$ cat config.mk
export PLATFORM = ihp-sg13g2
export DESIGN_NAME = encoder_8to3_drain
export DESIGN_NICKNAME = d
export VERILOG_FILES = /design/src/rtl/encoder_pkg.sv /design/src/rtl/encoder_8to3_drain_ffs.sv /design/src/rtl/encoder_8to3_drain.sv
export SDC_FILE = /design/constraint.sdc
export NUM_CORES = 1
export LEC_CHECK = 0
export BUFFER_PORTS_ARGS = -buffer_cell sg13g2_buf_1
export CAP_MARGIN = 20
export CORE_AREA = 22 22 86 89
export DETAILED_ROUTE_END_ITERATION = 8
export DIE_AREA = 0 0 108 111
export HOLD_SLACK_MARGIN = 0.06
export PLACE_DENSITY = 0.67
export SETUP_SLACK_MARGIN = 0.05
export SYNTH_ARGS = -nofsm -noshare
export SYNTH_HDL_FRONTEND = slang
export SYNTH_SLANG_ARGS = --single-unit
$ cat constraint.sdc
create_clock -name clk -period 3 [get_ports clk]
set_input_delay 0.3 -clock clk [delete_from_list [all_inputs] [get_ports clk]]
set_output_delay 0.3 -clock clk [all_outputs]
set_load 0.03 [all_outputs]
$ cat src/rtl/encoder_pkg.sv
// Shared types and constants for the request-vector encoder.
package encoder_pkg;

    typedef enum logic [1:0] {
        IDLE  = 2'd0,
        DRAIN = 2'd1,
        ZERO  = 2'd2
    } state_e;

    localparam int DEFAULT_WIDTH = 8;

    // Number of bits needed to hold an index into an n-bit vector.
    function automatic int clog2_w(input int n);
        int r;
        r = 0;
        for (int i = 0; i < 31; i++) begin
            if ((1 << i) < n) begin
                r = i + 1;
            end
        end
        return r;
    endfunction

endpackage

$ cat src/rtl/encoder_8to3_drain_ffs.sv
// Combinational find-first-set over WIDTH bits.
// Scan direction: lowest bit first by default; highest bit first when
// ENCODER_MSB_FIRST_EN is defined.
module ffs_encoder
    import encoder_pkg::*;
#(
    parameter  int WIDTH  = DEFAULT_WIDTH,
    localparam int CODE_W = clog2_w(WIDTH)
) (
    input  logic [WIDTH-1:0]  vec_i,
    output logic [CODE_W-1:0] index_o,
    output logic [WIDTH-1:0]  onehot_rem_o
);

    // Priority scan: the last matching assignment wins, so the loop runs
    // from the lowest-priority end toward the highest-priority end.
    always_comb begin
        index_o = '0;
`ifdef ENCODER_MSB_FIRST_EN
        for (int i = 0; i < WIDTH; i++) begin
            if (vec_i[i]) begin
                index_o = CODE_W'(i);
            end
        end
`else
        for (int i = WIDTH - 1; i >= 0; i--) begin
            if (vec_i[i]) begin
                index_o = CODE_W'(i);
            end
        end
`endif
        onehot_rem_o          = vec_i;
        onehot_rem_o[index_o] = 1'b0;
    end

endmodule

$ cat src/rtl/encoder_8to3_drain.sv
// Multi-hot request vector to binary code stream, one code per beat.
// Optional macro ENCODER_MSB_FIRST_EN flips the emission order to descending.
module encoder_8to3_drain
    import encoder_pkg::*;
#(
    parameter  int WIDTH  = DEFAULT_WIDTH,
    localparam int CODE_W = clog2_w(WIDTH)
) (
    input  logic              clk,
    input  logic              rst,
    input  logic [WIDTH-1:0]  in_vec,
    input  logic              in_valid,
    output logic              in_ready,
    output logic [CODE_W-1:0] out_code,
    output logic              out_valid,
    input  logic              out_ready,
    output logic              out_last,
    output logic              out_zero,
    output logic [CODE_W:0]   out_idx
);

    state_e              state_q, state_d;
    logic [WIDTH-1:0]    pending_q, pending_d;
    logic [CODE_W:0]     idx_q, idx_d;

    logic [CODE_W-1:0]   ffsIndex;
    logic [WIDTH-1:0]    ffsRem;
    logic                lastBit;

    ffs_encoder #(.WIDTH(WIDTH)) u_ffs (
        .vec_i        (pending_q),
        .index_o      (ffsIndex),
        .onehot_rem_o (ffsRem)
    );

    assign lastBit = (ffsRem == '0);

    // Next-state and output decode; outputs depend only on registered state.
    always_comb begin
        state_d   = state_q;
        pending_d = pending_q;
        idx_d     = idx_q;
        in_ready  = 1'b0;
        out_valid = 1'b0;
        out_code  = '0;
        out_last  = 1'b0;
        out_zero  = 1'b0;
        out_idx   = '0;
        unique case (state_q)
            IDLE: begin
                in_ready = 1'b1;
                if (in_valid) begin
                    idx_d = '0;
                    if (in_vec != '0) begin
                        pending_d = in_vec;
                        state_d   = DRAIN;
                    end else begin
                        state_d   = ZERO;
                    end
                end
            end
            DRAIN: begin
                out_valid = 1'b1;
                out_code  = ffsIndex;
                out_last  = lastBit;
                out_idx   = idx_q;
                if (out_ready) begin
                    if (lastBit) begin
                        pending_d = '0;
                        idx_d     = '0;
                        state_d   = IDLE;
                    end else begin
                        pending_d = ffsRem;
                        idx_d     = idx_q + 1'b1;
                    end
                end
            end
            ZERO: begin
                out_valid = 1'b1;
                out_last  = 1'b1;
                out_zero  = 1'b1;
                if (out_ready) begin
                    state_d = IDLE;
                end
            end
            default: begin
                state_d = IDLE;
            end
        endcase
    end

    // State, pending-bit and beat-counter registers with synchronous reset.
    always_ff @(posedge clk) begin
        if (rst) begin
            state_q   <= IDLE;
            pending_q <= '0;
            idx_q     <= '0;
        end else begin
            state_q   <= state_d;
            pending_q <= pending_d;
            idx_q     <= idx_d;
        end
    end

endmodule

Word level (Yosys, flattened, before mapping). Cells that the tools add are included.

Register bits after elaboration: 14. Bits of input ports: 12. Logic and storage cells: 55.

Add/sub/neg operators: 1. Order comparisons: 2. Equality and inequality tests: 7. Muxes and demuxes: 31. Bitwise operators: 2. Reduce and logical (&&, ||, !) cells: 9.

Operators by type and width (number): $mux 8 (4); $mux 3 (9); $mux 4 (4); $pmux 8 s2 (1); $mux 2 (5); $ne 2x2->1 const B (5); $and 8x8->8 (1); $logic_not 8->1 (1); $not 8->8 (1); $pmux 4 s2 (1); $reduce_and 4->1 (2); $reduce_bool 8->1 (1); $pmux 2 s3 (1); $add 4x1->4 const B (1); $lt 3x4->1 const B (1); $mux 1 (4); $demux 1 s3 (1); $ge 3x1->1 const B (1); $reduce_and 3->1 (1); $eq 2x1->1 const B (1); $eq 2x2->1 const B (1); $logic_not 2->1 (1); $pmux 1 s2 (1); $reduce_bool 2->1 (1); other kinds (2) (2).

Depth between registers and ports, before layout. Gate-level depths: netlist of the first run.

Depth after elaboration: 18. Gate-level depth with buffers: 8.

By module. Synthesis of the first run repeated with hierarchy kept, for this count alone.

Cells, all modules: 133. Area, all modules: 2059.3 µm².

By module, submodules not included: encoder_8to3_drain (instances 1, cells an instance 105, area each 1819.8 µm²); ffs_encoder (instances 1, cells an instance 28, area each 239.5 µm²).

Worst setup path before layout of the first run. No wires, ideal clock.

Path kind: register to output. From: register pending_q[0]. To: output port out_last. Arrival time: 967 ps. Data required time: 2700 ps. Slack: 1733 ps. Stages on the path, launching flop included: 8. Path buffers: 1. Path through: dfrbpq_1 -> buf_8 -> nor4_2 -> inv_1 -> nor2_1 -> o21ai_1 -> a21oi_1 -> or2_1.

Word-level cells in the longest chain between the ends: 9.

RTL lines: from (decl) (line encoder_8to3_drain.sv:23) `logic [WIDTH-1:0] pending_q, pending_d;`; from (signal assigned) (line encoder_8to3_drain.sv:100) `pending_q <= pending_d;`; $mux 3 (line encoder_8to3_drain_ffs.sv:27) `if (vec_i[i]) begin`; $lt 3x4->1 (implied by the code) / $ge 3x1->1 (equally long branches) (line encoder_8to3_drain_ffs.sv:33) `onehot_rem_o[index_o] = 1'b0;`; $logic_and 1x1->1 (implied by the code) (line encoder_8to3_drain_ffs.sv:33); $mux 1 (implied by the code) (line encoder_8to3_drain_ffs.sv:33); $demux 1 s3 (line encoder_8to3_drain_ffs.sv:33); $not 8->8 (no source line); $and 8x8->8 (no source line) (*); $logic_not 8->1 (*) (line encoder_8to3_drain.sv:36) `assign lastBit = (ffsRem == '0);`; $pmux 1 s2 (*) (line encoder_8to3_drain.sv:49) `unique case (state_q)`; to (decl) (line encoder_8to3_drain.sv:17) `output logic out_last,`.

Every way passes the cells marked *; elsewhere a longest branch is shown, timed or not.

Worst setup path after layout of the first run. Same ends and word-level chain as after synthesis.

==> impl_metrics.ini, run 1 <==
[placement]
hpwl_microns = 3090
placed_area_sq_um = 2010
portBuffers = 22
gp_congestion = 0.525

[clock_network]
cts_num_sinks = 14
cts_made_buffers = 3
root_buffer = buf_2
cts_resized = 0
path_clk_slew_ns = 0.08
cts_tree = built
clockBufferDepth = 2
hold_buffers = 0
cts_setup_buffers = 0
cts_max_level = 1
clock_latency_ns = 0.18

[drt]
via_count = 992
wire_per_inst_microns = 21.7
drtPass1Iterations = 4
drc = 0
viasPerCell = 5.84
antenna_left = 0
wl_microns = 3680
drt-initial-drc-count = 64

[grt]
grt_pass1_wl_microns = 5930
first_global_vias = 979
grt_max_degree = 9
grt_antenna_before_repair = 0
track_usage = 0.0440
grt_overflow = 0

[timing]
tns_ns = 0
slew_viol_final = 0
finalCritPeriodShare = 0.619
worst_pin_slew_ns = 0.351
fmax_ghz = 0.538
period_minus_slack_ns = 1.86
rsz0062_at_grt = no
hold_viol_final = 0
worst_hold_slack_ns = 0.311
relSlewSlack = 0.860
drv_fanout = 0
setup_viol = 0
skew_ns = 0.00308

[critical_path]
worstPathMaxFanout = 6
cp_common_cell = buf_1
cp_slowest_cell = nor4_2
slowest_delay_ns = 0.30
critPathKind = register to output pin
startpoint_type = register
path_cells = buf_1, nor4_2, inv_1, nor2_1, o21ai_1, a21oi_1, or2_1, buf_1
crit_arrival_ns = 1.56
endpoint_kind = output pin
worstPathRequired_ns = 2.70

[cells_and_area]
final_cell_mix = 28 x buf_1, 17 x o21ai_1, 15 x nor2_1, 15 x a21oi_1
layout_commonest_cell = buf_1
nets = 184
fin_util = 0.496
drive_above_1_share = 0.0353
stdcell_area_sq_um = 2030
antenna_cells = 0
area.growth.synth_to_final_pct = 14.0

[floorplanning]
die_x_microns = 108
io_pins = 23
start_util = 0.435
rows = 17
die_area_sq_um = 12000
taps = 0
die_height_microns = 111
coreArea_sq_um = 4100

[synthesis]
syn_area_per_cell_sq_um = 13.4
synth.yosys.warnings = 1
ys_ff_latch = 14
synth.distinct_cells = 25
synth_area_sq_um = 1780
synth_seq_area_share = 0.385
synthCells = 133

[run_status]
status = complete, no violations

[run]
drv_cap = 0

[pwr]
power_leakage_nw = 132
peakVddDrop_uv = 1290
power-per-cell-area_nw_per_um2 = 203

[min_path]
hp-class = primary input to register
[cell usage after synthesis (all sizes together)]
cell type | instances | share of area
nand4 | 1 | 0.0061
nand2 | 9 | 0.039
nor2 | 16 | 0.067
tiehi | 1 | 0.0041
mux2 | 1 | 0.010
inv | 7 | 0.021
o21ai | 17 | 0.086
nor3 | 7 | 0.036
dfrbpq | 14 | 0.38
a21oi | 15 | 0.076
nand2b | 5 | 0.025
and2 | 3 | 0.015
xor2 | 2 | 0.016
or2 | 2 | 0.010
nor2b | 6 | 0.031
nor4 | 6 | 0.043
buf | 7 | 0.042
a21o | 5 | 0.036
a22oi | 6 | 0.037
nand3 | 3 | 0.015
[worst max-delay path, delay by kind of cell (launching register included)]
kind	cells	cell delay, ns
AND/OR/NAND/NOR	3	0.51
buffers and inverters	3	0.43
flip-flops	1	0.23
AO/OA/AOI/OAI	2	0.22
[metrics by stage]
step	std cells	worst slack, ns	power [W]
after floorplan	146	1.73	0.000339
after global placement	167	1.43	0.000358
after detailed placement	167	1.36	0.000361
after CTS	170	1.13	0.000415
after global routing	170	0.970	0.000433
final	170	1.14	0.000413
[cell families (layout without fill, tap and decap cells)]
group	after synthesis	count (layout)	share of synthesized area
other	1	14	0.00407
buffers and inverters	14	38	0.0631
flip-flops	14	14	0.385
multiplexers	1	1	0.0102
AND/OR/NAND/NOR	58	58	0.287
AO/OA/AOI/OAI	43	43	0.235
XOR/XNOR	2	2	0.0163
[worst paths after layout]
kind	from	endpoint	slack [ns]	depth (start not counted)
hold reg to reg	idx_q[3]$_SDFFE_PP0P_	idx_q[3]$_SDFFE_PP0P_	0.35	2
setup / recovery	pending_q[0]$_SDFFE_PP0P_	out_last	1.14	8
hold / removal	in_vec[0]	pending_q[0]$_SDFFE_PP0P_	0.31	3
setup reg to reg	pending_q[7]$_SDFFE_PP0P_	state_q[0]$_SDFFE_PP0P_	1.60	6
[cell type report]
| type | instances | area [sq um] |
|---|---|---|
| Clock buffer | 3 | 27.2 |
| Tie cell | 14 | 102 |
| Multi-Input combinational cell | 104 | 978 |
| Sequential cell | 14 | 686 |
| Inverter | 7 | 38.1 |
| Fill cell | 268 | 2070 |
| Timing Repair Buffer | 28 | 203 |
[report_power, final]
| group | switching [W] | internal [W] |
|---|---|---|
| Combinational | 0.0000555 | 0.0000299 |
| Sequential | 0.00000918 | 0.000261 |
| Clock | 0.0000374 | 0.0000202 |
[routing by layer]
metal	wire, microns	global-route usage	vias to the layer above	share of wire
Metal5	0	0	-	0
Metal4	157	0	0	0.043
Metal3	1610	0.0641	34	0.44
Metal2	1920	0.120	425	0.52
Metal1	-	-	533	-
[registers in the layout, summed over array words and instances, names as in the netlist]
| register | cells |
|---|---|
| idx_q | 4 |
| pending_q | 8 |
| state_q | 2 |
No activity file was read; power rests on OpenSTA's default activity.
==> run 2, diff against run 1 <==
- PLACE_DENSITY: 0.67 -> 0.69
- clock period: 3 -> 1.5 ns (I/O delays scaled with it)
==> impl_metrics.ini, run 2 (synthesized netlist as in run 1, its figures left out) <==
[run_status]
status = complete, no violations

[cells_and_area]
area.growth.synth_to_final_pct = 18.8
drive_above_1_share = 0.0722
layout_commonest_cell = buf_1
nets = 194
top_register = pending_q
largest_reg_flops = 8
antenna_cells = 0
final_cell_mix = 37 x buf_1, 17 x o21ai_1, 15 x nor2_1, 15 x a21oi_1, 14 x tiehi
top_regs = pending_q (8), idx_q (4), state_q (2)
fillers = 261

[timing]
fmax_ghz = 0.744
tns_ns = 0
hold_viol_final = 0
finalCritPeriodShare = 0.897
relSlewSlack = 0.850
worst_pin_slew_ns = 0.376
rsz0062_at_grt = no
period_minus_slack_ns = 1.34
slew_viol_final = 0
drv_fanout = 0
worst_hold_slack_ns = 0.155
skew_ns = 0.00499
setup_viol = 0

[grt]
grt_max_degree = 9
track_usage = 0.0437
grt_pass1_wl_microns = 5960
grt_antenna_before_repair = 0
grt_overflow = 0
first_global_vias = 1016

[drt]
drc = 0
drt-initial-drc-count = 72
wire_per_inst_microns = 21.3
drtPass1Iterations = 4
antenna_left = 0
wl_microns = 3830
via_count = 1069
viasPerCell = 5.94

[floorplanning]
rows = 17
die_x_microns = 108
io_pins = 23
start_util = 0.435
coreArea_sq_um = 4100
die_area_sq_um = 12000
taps = 0
die_height_microns = 111

[critical_path]
cp_num_buf_inv = 1
path_cells = nor3_1, a21oi_1, nor3_1, o21ai_1, a21oi_1, or2_1, buf_2
slowest_delay_ns = 0.24
cp_top_family = simple AND/OR/NAND/NOR gates
crit_arrival_ns = 1.19
worstPathMaxFanout = 8
r2r-start = pending_q[3]$_SDFFE_PP0P_
worstPathRequired_ns = 1.35
critPathKind = register to output pin
startpoint = pending_q[1]$_SDFFE_PP0P_
cp_slowest_cell = dfrbpq_2
endpoint_kind = output pin
startpoint_type = register

[clock_network]
path_clk_slew_ns = 0.08
clock_latency_ns = 0.17
cts_tree = built
cts_num_sinks = 14
clockBufferDepth = 2
root_buffer = buf_2
cts_max_level = 1
cts_made_buffers = 3
hold_buffers = 0

[pwr]
peakVddDrop_uv = 3990
power_leakage_nw = 129
power_w = 0.000840
power-per-cell-area_nw_per_um2 = 396

[run]
drv_cap = 0

[placement]
hpwl_microns = 3140
portBuffers = 22
gp_congestion = 0.502

[min_path]
hp-class = primary input to register
worstHoldStart = in_vec[5]
[run 2: metrics by stage]
step           worst slack (ns)  cells  cell area (sq um)  utilization
2_1_floorplan             0.383    146               1880            -
3_3_place_gp              0.191    171               2040        0.496
3_5_place_dp              0.114    171               2040        0.496
4_1_cts                  0.0501    175               2070        0.506
5_1_grt                  0.0340    180               2120        0.517
6_report                  0.155    180               2120        0.517
[run 2: worst paths after layout]
path / end / cells past startpoint / slack, ns
max: out_last / 7 / 0.16
min: pending_q[5]$_SDFFE_PP0P_ / 3 / 0.16
max reg2reg: idx_q[2]$_SDFFE_PP0P_ / 7 / 0.28
min reg2reg: idx_q[3]$_SDFFE_PP0P_ / 2 / 0.35
[run 2: what timing repair did]
item / CTS / global route
gates resized for setup: 2 / 5
setup buffers: 1 / 5
setup endpoints to repair: 1 / 1
pin swaps: 1 / 4
[run 2: routing by layer]
layer | share of wire | vias up | GRT usage | routed length, microns
Metal1 | - | 555 | - | -
Metal2 | 0.53 | 472 | 0.122 | 2050
Metal3 | 0.42 | 42 | 0.0606 | 1610
Metal4 | 0.045 | 0 | 0.00163 | 173
Metal5 | 0 | - | 0 | 0
[run 2: area by class of cell]
| type | instances | area, sq um | share of cell area |
|---|---|---|---|
| inverter | 7 | 38.1 | 0.0180 |
| timing repair buffer | 38 | 278 | 0.131 |
| tie | 14 | 102 | 0.0479 |
| sequential | 14 | 697 | 0.329 |
| multi-input combinational | 104 | 978 | 0.461 |
| clock buffer | 3 | 27.2 | 0.0128 |
[run 2: worst min-delay path, stage by stage]
cell and delay (ns):
buf_1 0.06, nand2_1 0.04, a21oi_1 0.05
[run 2: report_power, final]
group | switching [W] | internal (W)
registers | 0.0000170 | 0.000525
clock network | 0.0000710 | 0.0000403
logic | 0.000117 | 0.0000690
==> run 3, diff against run 2 <==
- REMOVE_ABC_BUFFERS: not set -> 1
- SLEW_MARGIN: not set -> 15
==> impl_metrics.ini, run 3 (synthesized netlist as in run 1, its figures left out) <==
[pwr]
p_sw_frac = 0.250
clockPowerShare = 0.136
peakVddDrop_uv = 3260
internal-power_w = 0.000633
seq_power_share = 0.644
p_comb_frac = 0.220
power_leakage_nw = 129
power-per-cell-area_nw_per_um2 = 401
switchingPower_w = 0.000212

[critical_path]
crit_arrival_ns = 1.21
endpoint = out_last
reg2reg_slack_ns = 0.26
startpoint = pending_q[6]$_SDFFE_PP0P_
r2r_end = idx_q[3]$_SDFFE_PP0P_
endpoint_kind = output pin
worstRegToRegCells = 7
worstPathRequired_ns = 1.35
critPathKind = register to output pin
startpoint_type = register
slowest_delay_ns = 0.25
worstPathMaxFanout = 6
r2r-start = pending_q[6]$_SDFFE_PP0P_
cp_slowest_cell = dfrbpq_2
path_cells = nor2b_1, o21ai_1, a21oi_1, o21ai_1, a21oi_1, or2_1, buf_2

[grt]
grt_pass1_wl_microns = 6080
track_usage = 0.0450
grt_overflow = 0
first_global_vias = 977
grt_max_degree = 9
grt_antenna_before_repair = 0

[drt]
drtPass1Iterations = 4
routed-wl-metal3_microns = 1520
wire_per_inst_microns = 22.1
antenna_left = 0
via_count = 1054
viasPerCell = 5.95
drc = 0
drt-initial-drc-count = 71
metal2_length_microns = 2210
wl_microns = 3900
dr_wl_metal4_microns = 177

[floorplanning]
coreArea_sq_um = 4100
taps = 0
die_height_microns = 111
rows = 17
die_x_microns = 108
die_area_sq_um = 12000
start_util = 0.435
io_pins = 23

[min_path]
hp-class = primary input to register

[cells_and_area]
top_register = pending_q
layout_commonest_cell = buf_1
area.growth.synth_to_final_pct = 18.0
final_cell_mix = 34 x buf_1, 17 x o21ai_1, 15 x nor2_1, 15 x a21oi_1, 14 x tiehi
fillers = 262
drive_above_1_share = 0.0791
top_regs = pending_q (8), idx_q (4), state_q (2)
multi_input_area_sq_um = 985
largest_reg_flops = 8
nets = 191
seq_area_sq_um = 697
antenna_cells = 0

[clock_network]
path_clk_slew_ns = 0.08
cts_made_buffers = 3
clockBufferDepth = 2
cts_num_sinks = 14
clock_latency_ns = 0.17
cts_tree = built
cts_max_level = 1
root_buffer = buf_2

[timing]
drv_fanout = 0
worst_pin_slew_ns = 0.326
setup_ws_ns = 0.136
relSlewSlack = 0.870
rsz0062_at_grt = no
hold_viol_final = 0
finalCritPeriodShare = 0.909
fmax_ghz = 0.733
period_minus_slack_ns = 1.36
tns_ns = 0
slew_viol_final = 0
setup_viol = 0
skew_ns = 0.00185

[run_status]
status = complete, no violations

[placement]
gp_congestion = 0.492
portBuffers = 22
pre_cts_ws_ns = 0.137
hpwl_microns = 3130

[run]
drv_cap = 0
==> run 3: worst min path at each step <==
stage                          startpoint                         to  slack [ns]  cells past startpoint
floorplan                             rst      idx_q[1]$_SDFFE_PP0P_        0.20                      1
global placement    idx_q[3]$_SDFFE_PP0P_      idx_q[3]$_SDFFE_PP0P_        0.32                      2
detailed placement  idx_q[3]$_SDFFE_PP0P_      idx_q[3]$_SDFFE_PP0P_        0.33                      2
CTS                             in_vec[7]  pending_q[7]$_SDFFE_PP0P_        0.14                      3
global route                    in_vec[4]  pending_q[4]$_SDFFE_PP0P_        0.14                      3
finish                          in_vec[5]  pending_q[5]$_SDFFE_PP0P_        0.16                      3
==> run 3: layer usage <==
metal | vias to the layer above | GRT usage | part of all wire
Metal2 | 476 | 0.136 | 0.57
Metal3 | 31 | 0.0559 | 0.39
Metal4 | 0 | 0.000408 | 0.045
Metal1 | 547 | - | -
Metal5 | - | 0 | 0
==> run 3: area by class of cell <==
type / count / share of cell area
Multi-Input combinational cell: 104 / 0.468
Sequential cell: 14 / 0.331
Timing Repair Buffer: 35 / 0.122
Tie cell: 14 / 0.0483
Inverter: 7 / 0.0181
Clock buffer: 3 / 0.0129
==> run 3: worst max-delay path: cells and delay by family, from the launching register on <==
family	cells	cell delay, ns
DFF	1	0.25
and+or+nand+nor	2	0.16
buffers and inverters	1	0.11
AOI/OAI and AO/OA	4	0.52
==> run 3: timing repair <==
| item | in CTS | in global routing |
|---|---|---|
| resized for setup | 2 | 6 |
| pin swaps | 0 | 2 |
| setup buffers | 0 | 4 |
| cloned | 0 | 0 |
| setup endpoints to repair | 1 | 1 |
| hold buffers | 0 | 0 |
==> run 3: per-stage QoR <==
stage	instance area, sq um	power [W]	hold WS, ns	utilization	std cells
6_report	2100	0.000845	0.157	0.513	177
5_1_grt	2100	0.000880	0.145	0.513	177
4_1_cts	2060	0.000838	0.139	0.502	173
3_5_place_dp	2030	0.000726	0.328	0.494	170
3_3_place_gp	2030	0.000720	0.324	0.494	170
2_1_floorplan	1800	0.000667	0.203	-	139
==> run 3: power groups by stage <==
stage / clock network, W / registers (W) / logic (W)
final: 0.000115 / 0.000544 / 0.000185
after global routing: 0.000130 / 0.000545 / 0.000206
after floorplan: 0 / 0.000547 / 0.000120
after CTS: 0.000123 / 0.000542 / 0.000174
after global placement: 0 / 0.000552 / 0.000167
after detailed placement: 0 / 0.000553 / 0.000173
